--- src/rtl/lsu_pkg.sv ---
// Shared types and constants for the load/store unit.
package lsu_pkg;

  // Sequencer states for one memory access.
  typedef enum logic [1:0] {
    IDLE = 2'd0,
    BUSY = 2'd1,
    DONE = 2'd2
  } lsu_state_t;

  // RV32I funct3 encodings for loads and stores.
  localparam logic [2:0] F3_B  = 3'b000;
  localparam logic [2:0] F3_H  = 3'b001;
  localparam logic [2:0] F3_W  = 3'b010;
  localparam logic [2:0] F3_BU = 3'b100;
  localparam logic [2:0] F3_HU = 3'b101;

endpackage

--- src/rtl/lsu_align.sv ---
// Combinational lane handling: legality/alignment check, store lane
// steering with byte strobes, and load byte/half extraction with extension.
module lsu_align
  import lsu_pkg::*;
(
  input  logic        is_read,
  input  logic        is_write,
  input  logic [2:0]  funct3,
  input  logic [1:0]  offset,
  input  logic [31:0] store_data,
  output logic        bad,
  output logic [31:0] wdata,
  output logic [3:0]  wstrb,
  input  logic [2:0]  ld_funct3,
  input  logic [1:0]  ld_offset,
  input  logic [31:0] rdata,
  output logic [31:0] ld_data
);

  logic       legal;
  logic       aligned;
  logic [7:0] ld_byte;
  logic [15:0] ld_half;

  // Reject read+write together, unknown funct3 and misaligned addresses.
  always_comb begin
    // NOTE: every output of a combinational block gets a default first,
    // otherwise an unassigned path infers a latch.
    legal   = 1'b0;
    aligned = 1'b0;
    if (is_read && !is_write) begin
      legal = funct3 inside {F3_B, F3_H, F3_W, F3_BU, F3_HU};
    end else if (is_write && !is_read) begin
      legal = funct3 inside {F3_B, F3_H, F3_W};
    end
    case (funct3[1:0])
      2'b00:   aligned = 1'b1;
      2'b01:   aligned = ~offset[0];
      2'b10:   aligned = (offset == 2'b00);
      default: aligned = 1'b0;
    endcase
    bad = ~(legal & aligned);
  end

  // Replicate store data into every lane and enable only the addressed bytes.
  always_comb begin
    wdata = '0;
    wstrb = '0;
    if (is_write) begin
      case (funct3)
        F3_B: begin
          wdata = {4{store_data[7:0]}};
          wstrb = 4'b0001 << offset;
        end
        F3_H: begin
          wdata = {2{store_data[15:0]}};
          wstrb = offset[1] ? 4'b1100 : 4'b0011;
        end
        F3_W: begin
          wdata = store_data;
          wstrb = 4'b1111;
        end
        default: ;
      endcase
    end
  end

  // Pick the addressed byte/half from the read word and extend it.
  always_comb begin
    case (ld_offset)
      2'd0:    ld_byte = rdata[7:0];
      2'd1:    ld_byte = rdata[15:8];
      2'd2:    ld_byte = rdata[23:16];
      default: ld_byte = rdata[31:24];
    endcase
    ld_half = ld_offset[1] ? rdata[31:16] : rdata[15:0];
    case (ld_funct3)
      F3_B:    ld_data = {{24{ld_byte[7]}}, ld_byte};
      F3_BU:   ld_data = {24'b0, ld_byte};
      F3_H:    ld_data = {{16{ld_half[15]}}, ld_half};
      F3_HU:   ld_data = {16'b0, ld_half};
      F3_W:    ld_data = rdata;
      default: ld_data = '0;
    endcase
  end

endmodule

--- src/rtl/load_store_unit.sv ---
// Multi-cycle load/store stage: runs one req/ready bus transaction per
// accepted access, stalls the core meanwhile and pulses done on completion.
module load_store_unit
  import lsu_pkg::*;
#(
  parameter int TIMEOUT_CYCLES = 16,
  parameter int XLEN           = 32
) (
  input  logic            clk,
  input  logic            reset_n,
  input  logic            valid,
  input  logic            mem_read,
  input  logic            mem_write,
  input  logic [2:0]      funct3,
  input  logic [XLEN-1:0] alu_out,
  input  logic [XLEN-1:0] store_data,
  output logic            stall,
  output logic            done,
  output logic [XLEN-1:0] load_data,
  output logic            misaligned,
  output logic            access_fault,
  output logic            bus_req,
  output logic            bus_we,
  output logic [XLEN-1:0] bus_addr,
  output logic [XLEN-1:0] bus_wdata,
  output logic [3:0]      bus_wstrb,
  input  logic            bus_ready,
  input  logic [XLEN-1:0] bus_rdata
);

  localparam int            CW    = $clog2(TIMEOUT_CYCLES + 1);
  localparam logic [CW-1:0] LIMIT = CW'(TIMEOUT_CYCLES - 1);
  localparam logic [CW-1:0] SAT   = CW'(TIMEOUT_CYCLES);

  lsu_state_t    state_q, state_d;
  logic [CW-1:0] cnt_q;
  logic [2:0]    ld_f3_q;
  logic [1:0]    ld_off_q;

  logic          access;
  logic          req_bad;
  logic [31:0]   wdata_c;
  logic [3:0]    wstrb_c;
  logic [31:0]   ld_data_c;
  logic          start, reject, complete, fault;

  assign access = valid & (mem_read | mem_write);
  assign stall  = ((state_q == IDLE) && access) || (state_q == BUSY);

  lsu_align u_align (
    .is_read    (mem_read),
    .is_write   (mem_write),
    .funct3     (funct3),
    .offset     (alu_out[1:0]),
    .store_data (store_data),
    .bad        (req_bad),
    .wdata      (wdata_c),
    .wstrb      (wstrb_c),
    .ld_funct3  (ld_f3_q),
    .ld_offset  (ld_off_q),
    .rdata      (bus_rdata),
    .ld_data    (ld_data_c)
  );

  // State register.
  always_ff @(posedge clk or negedge reset_n) begin
    // NOTE: sequential state uses non-blocking assignments so every
    // register samples pre-edge values regardless of statement order.
    if (!reset_n) state_q <= IDLE;
    else          state_q <= state_d;
  end

  // Next-state logic and one-cycle strobes for the datapath.
  always_comb begin
    state_d  = state_q;
    start    = 1'b0;
    reject   = 1'b0;
    complete = 1'b0;
    fault    = 1'b0;
    case (state_q)
      IDLE: begin
        if (access) begin
          if (req_bad) begin
            reject  = 1'b1;
            state_d = DONE;
          end else begin
            start   = 1'b1;
            state_d = BUSY;
          end
        end
      end
      BUSY: begin
        // A ready in the final allowed cycle still completes normally.
        if (bus_ready) begin
          complete = 1'b1;
          state_d  = DONE;
        end else if (cnt_q >= LIMIT) begin
          fault   = 1'b1;
          state_d = DONE;
        end
      end
      DONE:    state_d = IDLE;
      default: state_d = IDLE;
    endcase
  end

  // Saturating timeout counter, cleared on entry to BUSY.
  always_ff @(posedge clk or negedge reset_n) begin
    if (!reset_n) begin
      cnt_q <= '0;
    end else if (start) begin
      cnt_q <= '0;
    end else if (state_q == BUSY && !bus_ready && cnt_q != SAT) begin
      cnt_q <= cnt_q + 1'b1;
    end
  end

  // Bus outputs and latched request fields; held stable through BUSY.
  always_ff @(posedge clk or negedge reset_n) begin
    if (!reset_n) begin
      bus_req   <= 1'b0;
      bus_we    <= 1'b0;
      bus_addr  <= '0;
      bus_wdata <= '0;
      bus_wstrb <= '0;
      ld_f3_q   <= '0;
      ld_off_q  <= '0;
    end else if (start) begin
      bus_req   <= 1'b1;
      bus_we    <= mem_write;
      bus_addr  <= {alu_out[31:2], 2'b00};
      bus_wdata <= wdata_c;
      bus_wstrb <= wstrb_c;
      ld_f3_q   <= funct3;
      ld_off_q  <= alu_out[1:0];
    end else if (complete || fault) begin
      bus_req   <= 1'b0;
    end
  end

  // Completion pulse, status flags and extended load result.
  always_ff @(posedge clk or negedge reset_n) begin
    if (!reset_n) begin
      done         <= 1'b0;
      misaligned   <= 1'b0;
      access_fault <= 1'b0;
      load_data    <= '0;
    end else begin
      done         <= reject | complete | fault;
      misaligned   <= reject;
      access_fault <= fault;
      if (complete && !bus_we) load_data <= ld_data_c;
      else                     load_data <= '0;
    end
  end

endmodule

--- config.mk ---
export PLATFORM = asap7
export DESIGN_NAME = load_store_unit
export DESIGN_NICKNAME = d
export VERILOG_FILES = /design/src/rtl/lsu_pkg.sv /design/src/rtl/lsu_align.sv /design/src/rtl/load_store_unit.sv
export SDC_FILE = /design/constraint.sdc
export NUM_CORES = 1
export LEC_CHECK = 0
export BUFFER_PORTS_ARGS = -buffer_cell BUFx2_ASAP7_75t_R
export CAP_MARGIN = 20
export CORE_MARGIN = 2.5
export CORE_UTILIZATION = 50
export CORNER = BC
export CTS_BUF_LIST = BUFx4_ASAP7_75t_R BUFx8_ASAP7_75t_R
export DETAILED_ROUTE_END_ITERATION = 10
export GPL_ROUTABILITY_DRIVEN = 0
export PLACE_DENSITY = 0.79
export SLEW_MARGIN = 20
export SYNTH_ARGS = -nofsm -noshare
export SYNTH_HDL_FRONTEND = slang
export SYNTH_SLANG_ARGS = --single-unit
--- constraint.sdc ---
# times in ps, capacitances in fF
create_clock -name clk -period 290 [get_ports clk]
set_input_delay 43.5 -clock clk [delete_from_list [all_inputs] [get_ports clk]]
set_output_delay 43.5 -clock clk [all_outputs]
set_load 5 [all_outputs]
After elaboration in Yosys (flattened, before gate mapping). Index checks and enable logic that the tools add are counted. Widths: inputs -> output; s select.

Add/subtract/negate cells: 1. $lt $le $gt $ge: 1. Eq/ne operators: 16. Shift-type cells: 1. Muxes and demuxes: 32. Bitwise operators: 6. Reduce and logical (&&, ||, !) cells: 23.

Operators with widths (count): $pmux 32 s5 (1); $pmux 32 s3 (1); $mux 32 (2); $pmux 8 s3 (1); $mux 16 (1); $mux 1 (15); $eq 3x3->1 const B (4); $pmux 4 s3 (1); $mux 5 (2); $logic_not 2->1 (4); $mux 2 (4); $mux 4 (2); $eq 2x1->1 const B (3); $eq 3x1->1 const B (2); $eq 3x2->1 const B (2); $logic_and 1x1->1 (6); $logic_not 3->1 (2); $add 5x1->5 const B (1); $ge 5x4->1 const B (1); $ne 5x5->1 const B (1); $reduce_bool 5->1 (1); $eq 2x2->1 const B (2); $logic_not 1->1 (4); $pmux 2 s2 (1); other kinds (11) (16).

Bits in registers: 115. Output and inout bits: 106. Logic and storage cells: 93.

Logic depth before layout (Yosys ltp). Gate-level depths: netlist of the first run.

Depth after elaboration: 10. Depth in mapped cells: 6. Depth with buffers taken out: 4.

Modules after synthesis. From an unflattened synthesis of the first run, not the netlist that was laid out.

Cell total of the unflattened synthesis: 682. Area, all modules: 92.408 µm².

By module, submodules not included: load_store_unit (times used 1, cells an instance 457, area an instance 70.348 µm²); lsu_align (times used 1, cells an instance 225, area an instance 22.060 µm²).

Least setup slack after synthesis of the first run. No wires, ideal clock.

Path kind: input -> register. Start: input funct3[0]. End: register ld_off_q[0]. Setup time: 14.7 ps. Data arrival time: 167.2 ps. Required time: 275.3 ps. Setup slack: 108.0 ps. Stages: 6. Buffers on the path: 2. Cells stage by stage: OA21x2 > OR5x1 > BUFx6f > NOR2x2 > BUFx2 > OA21x2.

Word-level cells in the longest chain between the ends: 8.

Ends and longest elaborated chain: start, declared (RTL line load_store_unit.sv:14) `input logic [2:0] funct3,`; $eq 3x1->1 (tied with other cells) (RTL line lsu_align.sv:32, lsu_align.sv:34); $reduce_bool 3->1 (RTL line lsu_align.sv:34) `legal = funct3 inside {F3_B, F3_H, F3_W};`; $mux 1 (RTL line lsu_align.sv:33) `end else if (is_write && !is_read) begin`; $mux 1 (RTL line lsu_align.sv:31) `if (is_read && !is_write) begin`; $and 1x1->1 (*) (RTL line lsu_align.sv:42) `bad = ~(legal & aligned);`; $mux 1 (*) (RTL line load_store_unit.sv:83) `if (req_bad) begin`; $mux 1 (*) (RTL line load_store_unit.sv:82) `if (access) begin`; $mux 1 (*) (RTL line load_store_unit.sv:80) `case (state_q)`; end signal, assigned (RTL line load_store_unit.sv:135) `ld_off_q <= alu_out[1:0];`; end, declared (RTL line load_store_unit.sv:38) `logic [1:0] ld_off_q;`.

Mark *: on every way between the ends. The rest lies on a longest branch, timed or not. A chain may end at the register's enable or synchronous reset.

Final worst setup path of the first run.
Start: register ld_off_q[1]. End: register load_data[25].

Word-level cells in the longest chain between the ends: 4.

Ends and longest elaborated chain: $eq 2x2->1 (tied with other cells) (RTL line lsu_align.sv:70) `case (ld_offset)`; $pmux 8 s3 (RTL line lsu_align.sv:70); $pmux 32 s5 (*) (RTL line lsu_align.sv:77) `case (ld_funct3)`; $mux 32 (*) (RTL line load_store_unit.sv:152) `if (complete && !bus_we) load_data <= ld_data_c;`; end signal, assigned (RTL line load_store_unit.sv:152); end, declared (RTL line load_store_unit.sv:19) `output logic [XLEN-1:0] load_data,`.

Marks and branches as above.

==> results.yml, run 1 <==
run_status:
  status: "finished clean"
clock_network:
  cts_setup_buffers: 0
  clk_latency_ps: 57
  path_clk_slew_ps: 13
  cts_sinks: 115
  h-tree-depth: 4
  clk_path_buf_depth: 2
  cts_root_buf: "BUFx4"
  cts_tree: "built"
  cts_resized: 0
  cts_buffers: 17
  ctsHoldBuffers: 0
drt:
  wirelength_mm: 2.32
  drc_errors: 0
  firstDrtPassIters: 4
  drtIter0Drc: 207
  num_vias: 6852
  vias_per_cell: 6.63
  wl_per_cell_um: 2.25
  final_antenna_net_count: 0
worst_setup_path:
  endpoint_kind: "flop"
  worst-setup-path-type: "reg2reg"
  crit_arrival_ps: 267
  reg2reg_setup_slack_ps: 64
  crit_required_ps: 332
  start_kind: "flop"
  worst-path-max-fanout: 16
floorplanning:
  die_h_um: 18.2
  dieArea_um2: 331
  pin_count: 211
  die_w_um: 18.2
  core_um2: 170
  start_util_pct: 51.1
  rows: 48
power_and_ir_drop:
  powerDensity_nw_per_um2: 18800
  p_leak_nw: 54.5
  ir_drop_v: 0.00532
grt:
  grt_max_degree: 55
  grt_util_all_layers_pct: 8.47
  grt_pass1_wl_mm: 3.47
  grt_pass1_vias: 6248
  grt_overflow: 0
timing:
  whs_ps: 1.04
  min_period_ps: 226
  tightest_slew_ps: 121
  drv_slew: 0
  clock_skew_ps: 3.28
  hold_viol: 0
  rsz0062_at_grt: "no"
  timing.final.crit_share_pct: 77.9
  maxSlewHeadroom_pct: 62.1
  finalSetupTns_ps: 0
  setup_viol: 0
  fmax_ghz: 4.43
  setup_ws_ps: 64.2
cells_and_area:
  final_area_um2: 112
  drive_above_1_share_pct: 44.6
  insertedDiodeCount: 0
  nNetsFinal: 1031
  area_delta_synth_final_pct: 28.7
  final_core_util_pct: 65.7
synthesis:
  synth_area_um2: 86.9
  synth-seq-cells: 115
  avgSynthCellArea_um2: 0.141
  yosysWarnings: 1
  postSynthCellCount: 615
  yosysSeqAreaShare_pct: 50.2
  ys_types: 29
place:
  post_dp_cell_area_um2: 108
  dpl.hpwl_mm: 1.85
  pre_cts_ws_ps: 53.7
  port_buffers: 208
hold_path:
  min_path_type: "in2async"
job:
  maxCapViolations: 0
## critical path: stages, from the launching register on
cell and delay [ps]:
DFFASRHQNx1 65, INVx1 47, AO211x2 34, OA211x2 36
OA21x2 24
## where the power goes
| group | total [mW] | switching [mW] | internal, mW |
|---|---|---|---|
| clock | 0.554 | 0.240 | 0.313 |
| combinational | 0.848 | 0.489 | 0.359 |
| sequential | 0.704 | 0.0736 | 0.631 |
## cells in the mapped netlist
library cell  count  share of area (%)
INVx1           116                5.8
DFFASRHQNx1     115                 50
OA21x2          106                 12
AND2x2           47                4.7
OR3x1            39                3.9
BUFx2            32                2.7
AO21x1           28                2.8
AO22x1           28                4.2
AO32x1           25                3.4
NAND2x1          13                1.3
AND3x1           12                1.2
AOI21x1          12                1.6
OA211x2           8                1.1
OAI21x1           6               0.81
BUFx3             5               0.50
BUFx6f            3               0.50
OR2x2             3               0.30
AND4x1            2               0.23
AO211x2           2               0.54
NOR2x1            2               0.20
OR4x1             2               0.23
OR5x1             2               0.27
NOR2x2            1               0.17
OAI22x1           1               0.17
OR2x6             1               0.20
TIEHIx1           1              0.050
TIELOx1           1              0.050
XNOR2x2           1               0.18
XOR2x2            1               0.18
## state kept, by name, indices dropped and copies added (netlist names)
signal / count
bus_req: 1
ld_off_q: 2
state_q: 2
misaligned: 1
cnt_q: 5
access_fault: 1
load_data: 32
done: 1
bus_we: 1
bus_wdata: 32
bus_addr: 30
bus_wstrb: 4
ld_f3_q: 3
## path summary, 6_finish.rpt
| path | from | endpoint | depth (start not counted) |
|---|---|---|---|
| worst max-delay path | ld_off_q[1] | load_data[25] | 4 |
| worst min-delay path | reset_n | bus_wdata[15] | 1 |
| worst max register to register | ld_off_q[1] | load_data[25] | 4 |
| worst min register to register | bus_req | bus_req | 1 |
| max in group asynchronous | reset_n | bus_addr[16] | 2 |
| min in group clk | store_data[4] | bus_wdata[4] | 3 |
## routing by layer
layer | GRT usage, % | part of all wire [%] | wire length, µm | vias up
M7 | 0 | 0 | 0 | -
M6 | 0 | 0 | 0 | 0
M5 | 4.61 | 8.7 | 202 | 0
M4 | 5.43 | 15 | 359 | 135
M3 | 15.7 | 45 | 1040 | 508
M2 | 16.2 | 31 | 726 | 3637
M1 | - | - | - | 2572
## placed cells by master (no fill, tap or decap), types with 17 or more instances in the layout
cell type / count
BUFx8: 17
OR3x1: 39
BUFx2: 208
AO32x1: 25
AND2x2: 47
INVx1: 116
DFFASRHQNx1: 115
AO22x1: 28
TIEHIx1: 115
AO21x1: 28
OA21x2: 106
## logic make-up (layout without fill, tap and decap cells)
family	after synthesis	after routing	synth area share, %
buffers and inverters	156	364	9.53
and+or+nand+nor	124	124	12.8
xor gates and xnor gates	2	2	0.369
DFF	115	115	50.2
AOI/OAI and AO/OA	216	216	27.0
other	2	117	0.101
## metrics by stage
step / instances / power, mW
global route: 1034 / 2.18
CTS: 1034 / 2.12
floorplan: 730 / 1.35
global placement: 1003 / 1.56
finish: 1034 / 2.11
detailed placement: 1003 / 1.57
## final cells by class
class | instances | area [µm²]
Fill cell | 976 | 58.2
Sequential cell | 115 | 43.6
Multi-Input combinational cell | 342 | 34.9
Timing Repair Buffer | 217 | 16.2
Tie cell | 117 | 5.12
Inverter | 116 | 5.07
Clock buffer | 21 | 3.38
Tap cell | 96 | 2.80
Clock inverter | 10 | 0.729
(Power assumes the default switching activity.)
==> run 2: changes to the inputs <==
--- a/config.mk
+++ b/config.mk
@@ -5,6 +5,7 @@
 export SDC_FILE = /design/constraint.sdc
 export NUM_CORES = 1
 export LEC_CHECK = 0
+export ABC_AREA = 1
 export BUFFER_PORTS_ARGS = -buffer_cell BUFx2_ASAP7_75t_R
 export CAP_MARGIN = 20
 export CORE_MARGIN = 2.5
@@ -13,7 +14,7 @@
 export CTS_BUF_LIST = BUFx4_ASAP7_75t_R BUFx8_ASAP7_75t_R
 export DETAILED_ROUTE_END_ITERATION = 10
 export GPL_ROUTABILITY_DRIVEN = 0
-export PLACE_DENSITY = 0.79
+export PLACE_DENSITY = 0.77
 export SLEW_MARGIN = 20
 export SYNTH_ARGS = -nofsm -noshare
 export SYNTH_HDL_FRONTEND = slang
==> constraint.sdc (replaced) <==
# times in ps, capacitances in fF
create_clock -name clk -period 225 [get_ports clk]
set_input_delay 33.75 -clock clk [delete_from_list [all_inputs] [get_ports clk]]
set_output_delay 33.75 -clock clk [all_outputs]
set_load 5 [all_outputs]
==> results.yml, run 2 <==
power_and_ir_drop:
  pwr-share-comb_pct: 44.9
  ir_drop_v: 0.00714
  switching_power_mw: 1.26
  p_total_mw: 2.92
  p_sw_share_pct: 43.0
  p_leak_nw: 65.2
  internal_power_mw: 1.67
  clkPwrFrac_pct: 26.1
  p_seq_share_pct: 29.0
  powerDensity_nw_per_um2: 21200
clock_network:
  clk_path_buf_depth: 2
  cts_tree: "built"
  cts_buffers: 17
  path_clk_slew_ps: 13
  h-tree-depth: 4
  clk_latency_ps: 57
  cts_setup_buffers: 0
  cts_root_buf: "BUFx4"
  cts_sinks: 115
synthesis:
  yosysTopAreaCell: "DFFASRHQNx1"
  yosysSeqAreaShare_pct: 41.7
  avgSynthCellArea_um2: 0.137
  ys_async_sr_fraction_pct: 100
  synth_top_cell_area_share_pct: 41.7
  synth_most_common_cell: "INVx1"
  synth-seq-cells: 115
  synth_area_leaders: "DFFASRHQNx1 42%, OAI21x1 12%, AOI21x1 9.2%, NOR2x1 7.4%, INVx1 6.0%"
  ys_types: 29
  synthFlopType: "DFFASRHQNx1"
  postSynthCellCount: 764
  synth_common_cells: "144 x INVx1, 115 x DFFASRHQNx1, 112 x OAI21x1, 89 x NOR2x1, 82 x AOI21x1"
  yosysWarnings: 1
  synth_area_um2: 105
place:
  pre_cts_ws_ps: 20.0
  dp.cells: 1170
  post_dp_cell_area_um2: 127
  dpl.hpwl_mm: 2.10
  port_buffers: 208
timing:
  rsz0062_at_grt: "no"
  tightest_slew_ps: 90.8
  clock_skew_ps: 3.39
  hold_viol: 0
  drv_slew: 0
  fmax_ghz: 4.92
  setup_viol: 0
  whs_ps: 2.51
  timing.final.crit_share_pct: 90.3
  setup_ws_ps: 21.9
  min_period_ps: 203
  maxSlewHeadroom_pct: 71.6
  finalSetupTns_ps: 0
hold_path:
  min_path_type: "in2reg"
worst_setup_path:
  worst-path-max-fanout: 42
  crit_arrival_ps: 244
  endpoint_kind: "flop"
  cp_cell_sequence: "AND2x2, INVx1, NOR2x2, INVx3, BUFx24, NOR3x1, NOR2x1"
  crit_required_ps: 266
  worst-setup-path-type: "reg2reg"
  start_kind: "flop"
  slowest_stage: "DFFASRHQNx1"
  worst_path_largest_cell_delay_ps: 52
floorplanning:
  die_w_um: 19.5
  dieArea_um2: 379
  rows: 52
  pin_count: 211
  start_util_pct: 51.6
  core_um2: 202
  die_h_um: 19.5
drt:
  num_vias: 8117
  m3_length_mm: 1.28
  wl_per_cell_um: 2.10
  wl_m2_um: 929
  final_antenna_net_count: 0
  drc_errors: 0
  wirelength_mm: 2.71
  firstDrtPassIters: 4
  wl_m4_um: 353
  vias_per_cell: 6.30
  drtIter0Drc: 149
job:
  maxCapViolations: 0
run_status:
  status: "finished clean"
cells_and_area:
  final_area_um2: 138
  area_delta_synth_final_pct: 31.8
  insertedDiodeCount: 0
  drive_above_1_share_pct: 32.3
  top_regs: "bus_wdata: 32 flops, load_data: 32 flops, bus_addr: 30 flops"
  stdcell_count: 1288
  nNetsFinal: 1276
  mostFrequentLayoutCells: "294 x BUFx2, 144 x INVx1, 115 x DFFASRHQNx1, 115 x TIEHIx1, 112 x OAI21x1"
  final_core_util_pct: 68.1
  final_common_cell: "BUFx2"
grt:
  m4_usage_pct: 4.38
  grt_overflow: 0
  grt_pass1_wl_mm: 4.18
  grt_util_m2_pct: 17.5
  grt_pass1_vias: 7732
  grt_util_all_layers_pct: 8.57
  grt_max_degree: 47
  top_usage_layer: "M2"
  gr-usage-m3_pct: 16.8
-- run 2: area by class of cell --
cell class              instances  area (µm²)
inverters                     148        6.58
tie cells                     117        5.12
well taps                     104        3.03
multi-input cells             448        50.0
flip-flops and latches        115        43.6
clock buffers                  23        3.81
fillers                      1092        64.6
repair buffers                324        25.0
clock inverters                 9       0.642
-- run 2: routing by layer --
metal	vias to the layer above	part of all wire, %
M2	4313	34
M3	564	47
M1	3107	-
M4	133	13
M5	0	5.3
M6	0	0
M7	-	0
-- run 2: kinds of logic after synthesis --
logic type / share of synthesized area [%]
other cells: 0.0837
simple gates: 22.7
flops: 41.7
xor+xnor: 0.460
compound gates: 24.6
buf+inv: 10.4
-- run 2: final timing paths --
| check | cells past startpoint | startpoint | slack [ps] | to |
|---|---|---|---|---|
| worst max-delay path | 7 | state_q[0] | 22 | ld_f3_q[1] |
| worst min-delay path | 4 | alu_out[15] | 3 | bus_addr[15] |
| worst max register to register | 7 | state_q[0] | 22 | ld_f3_q[1] |
| worst min register to register | 3 | bus_wdata[0] | 45 | bus_wdata[0] |
| max in group asynchronous | 3 | reset_n | 188 | done |
| min in group asynchronous | 3 | reset_n | 4 | load_data[31] |
-- run 2: critical path, delay by kind of cell, from the launching register on --
kind | cells | cell delay [ps]
flip-flops | 1 | 52
buffers and inverters | 3 | 61
AND/OR/NAND/NOR | 4 | 64
-- run 2: repair_timing --
action	4_1_cts	5_1_grt
hold buffers	82	4
gates resized for setup	0	0
endpoints found under the hold margin	90	4
-- run 2: power by group through the flow --
stage	registers, mW	clock network, mW	logic (mW)
global route	0.854	0.797	1.37
finish	0.847	0.764	1.31
detailed placement	0.861	0	1.28
global placement	0.858	0	1.28
CTS	0.848	0.771	1.32
floorplan	0.841	0	1.00
==> run 3: changes to the inputs <==
--- a/config.mk
+++ b/config.mk
@@ -9,12 +9,12 @@
 export BUFFER_PORTS_ARGS = -buffer_cell BUFx2_ASAP7_75t_R
 export CAP_MARGIN = 20
 export CORE_MARGIN = 2.5
-export CORE_UTILIZATION = 50
+export CORE_UTILIZATION = 56
 export CORNER = BC
 export CTS_BUF_LIST = BUFx4_ASAP7_75t_R BUFx8_ASAP7_75t_R
 export DETAILED_ROUTE_END_ITERATION = 10
 export GPL_ROUTABILITY_DRIVEN = 0
-export PLACE_DENSITY = 0.77
+export PLACE_DENSITY = 0.84
 export SLEW_MARGIN = 20
 export SYNTH_ARGS = -nofsm -noshare
 export SYNTH_HDL_FRONTEND = slang
==> results.yml, run 3 (synthesis gave the netlist of run 2 again) <==
grt:
  grt_overflow: 0
  grt_max_degree: 33
  grt_pass1_vias: 7773
  grt_pass1_wl_mm: 4.20
  grt_util_all_layers_pct: 9.53
timing:
  setup_ws_ps: 17.1
  clock_skew_ps: 3.41
  hold_viol: 0
  rsz0062_at_grt: "no"
  drv_slew: 0
  finalSetupTns_ps: 0
  fmax_ghz: 4.81
  setup_viol: 0
  tightest_slew_ps: 113
  whs_ps: 2.12
  min_period_ps: 208
  maxSlewHeadroom_pct: 64.8
  timing.final.crit_share_pct: 92.4
clock_network:
  clk_latency_ps: 57
  cts_setup_buffers: 0
  clk_path_buf_depth: 2
  h-tree-depth: 4
  cts_sinks: 115
  cts_resized: 0
  ctsHoldBuffers: 84
  path_clk_slew_ps: 12
  cts_tree: "built"
  cts_root_buf: "BUFx4"
  cts_buffers: 17
worst_setup_path:
  worst-setup-path-type: "reg2reg"
  start_kind: "flop"
  worst_r2r_endpoint: "load_data[21]"
  worst_path_largest_cell_delay_ps: 69
  crit_family: "flip-flops"
  worst-r2r-cell-count: 7
  crit_arrival_ps: 249
  cp_cell_sequence: "INVx3, AND2x2, OAI21x1, NAND2x1, AOI21x1, BUFx3, AOI21x1"
  reg2reg_setup_slack_ps: 17
  crit_required_ps: 266
  critical_path.startpoint: "ld_off_q[1]"
  worst-path-max-fanout: 16
  reg2reg_from: "ld_off_q[1]"
  critPathBufInv: 2
  crit_top_cell: "AOI21x1"
  slowest_stage: "DFFASRHQNx1"
  endpoint_kind: "flop"
floorplanning:
  dieArea_um2: 348
  start_util_pct: 58.1
  rows: 49
  pin_count: 211
  core_um2: 180
  die_h_um: 18.7
  die_w_um: 18.7
power_and_ir_drop:
  p_leak_nw: 64.9
  ir_drop_v: 0.00711
  powerDensity_nw_per_um2: 21100
  p_total_mw: 2.90
place:
  dp.cells: 1168
  pre_cts_ws_ps: 22.1
  dpl.hpwl_mm: 2.10
  port_buffers: 208
job:
  maxCapViolations: 0
hold_path:
  hold_path_depth: 4
  hold-path-endpoint: "load_data[15]"
  min_path_type: "in2reg"
  hp-start: "bus_rdata[15]"
drt:
  drtIter0Drc: 147
  final_antenna_net_count: 0
  wl_per_cell_um: 2.12
  vias_per_cell: 6.33
  firstDrtPassIters: 3
  num_vias: 8124
  drc_errors: 0
  wirelength_mm: 2.73
cells_and_area:
  top_regs: "bus_wdata: 32 flops, load_data: 32 flops, bus_addr: 30 flops"
  insertedDiodeCount: 0
  area_delta_synth_final_pct: 31.5
  drive_above_1_share_pct: 32.5
  stdcell_count: 1284
  fillers: 876
  nNetsFinal: 1279
  final_common_cell: "BUFx2"
  mostFrequentLayoutCells: "293 x BUFx2, 144 x INVx1, 115 x DFFASRHQNx1, 115 x TIEHIx1, 112 x OAI21x1"
run_status:
  status: "finished clean"
## run 3: layout make-up
cell class | instances | area, µm² | share of cell area (%)
tap | 98 | 2.86 | 2.08
timing repair buffer | 327 | 25.0 | 18.2
clock inverter | 10 | 0.700 | 0.509
inverter | 148 | 6.58 | 4.78
sequential | 115 | 43.6 | 31.7
multi-input combinational | 448 | 50.0 | 36.4
clock buffer | 21 | 3.53 | 2.57
tie | 117 | 5.12 | 3.72
## run 3: metrics by stage
step / utilization, % / cell area, µm²
floorplan: - / 110
global placement: 70.6 / 127
detailed placement: 70.6 / 127
CTS: 76.3 / 137
global route: 76.3 / 137
finish: 76.3 / 137
## run 3: worst max-delay path by stage
stage,to,slack [ps],cells past startpoint
final,load_data[21],17,7
after global routing,load_data[21],10,7
after CTS,load_data[29],18,7
after detailed placement,load_data[21],22,7
after global placement,load_data[18],25,7
after floorplan,load_data[5],31,7
## run 3: tightest hold or removal path, stage by stage
cell     delay (ps)
BUFx2            12
INVx1             5
OA21x2           14
AOI21x1           6
## run 3: per-layer routing
| metal | GRT usage (%) | share of wire [%] | wire, µm | up-vias |
|---|---|---|---|---|
| M1 | - | - | - | 3112 |
| M2 | 19.3 | 32 | 868 | 4256 |
| M3 | 18.6 | 47 | 1290 | 610 |
| M4 | 4.96 | 14 | 391 | 138 |
| M5 | 3.96 | 6.7 | 182 | 4 |
| M6 | 0 | 0 | 0 | 4 |
| M7 | 0 | 0 | 0 | - |
## run 3: report_power, final
part           switching (mW)  leakage, nW  internal (mW)  total, mW
logic                   0.868         49.0          0.442       1.31
clock network           0.315         3.50          0.421      0.736
registers              0.0781         12.4          0.774      0.852
total                    1.26         64.9           1.64       2.90
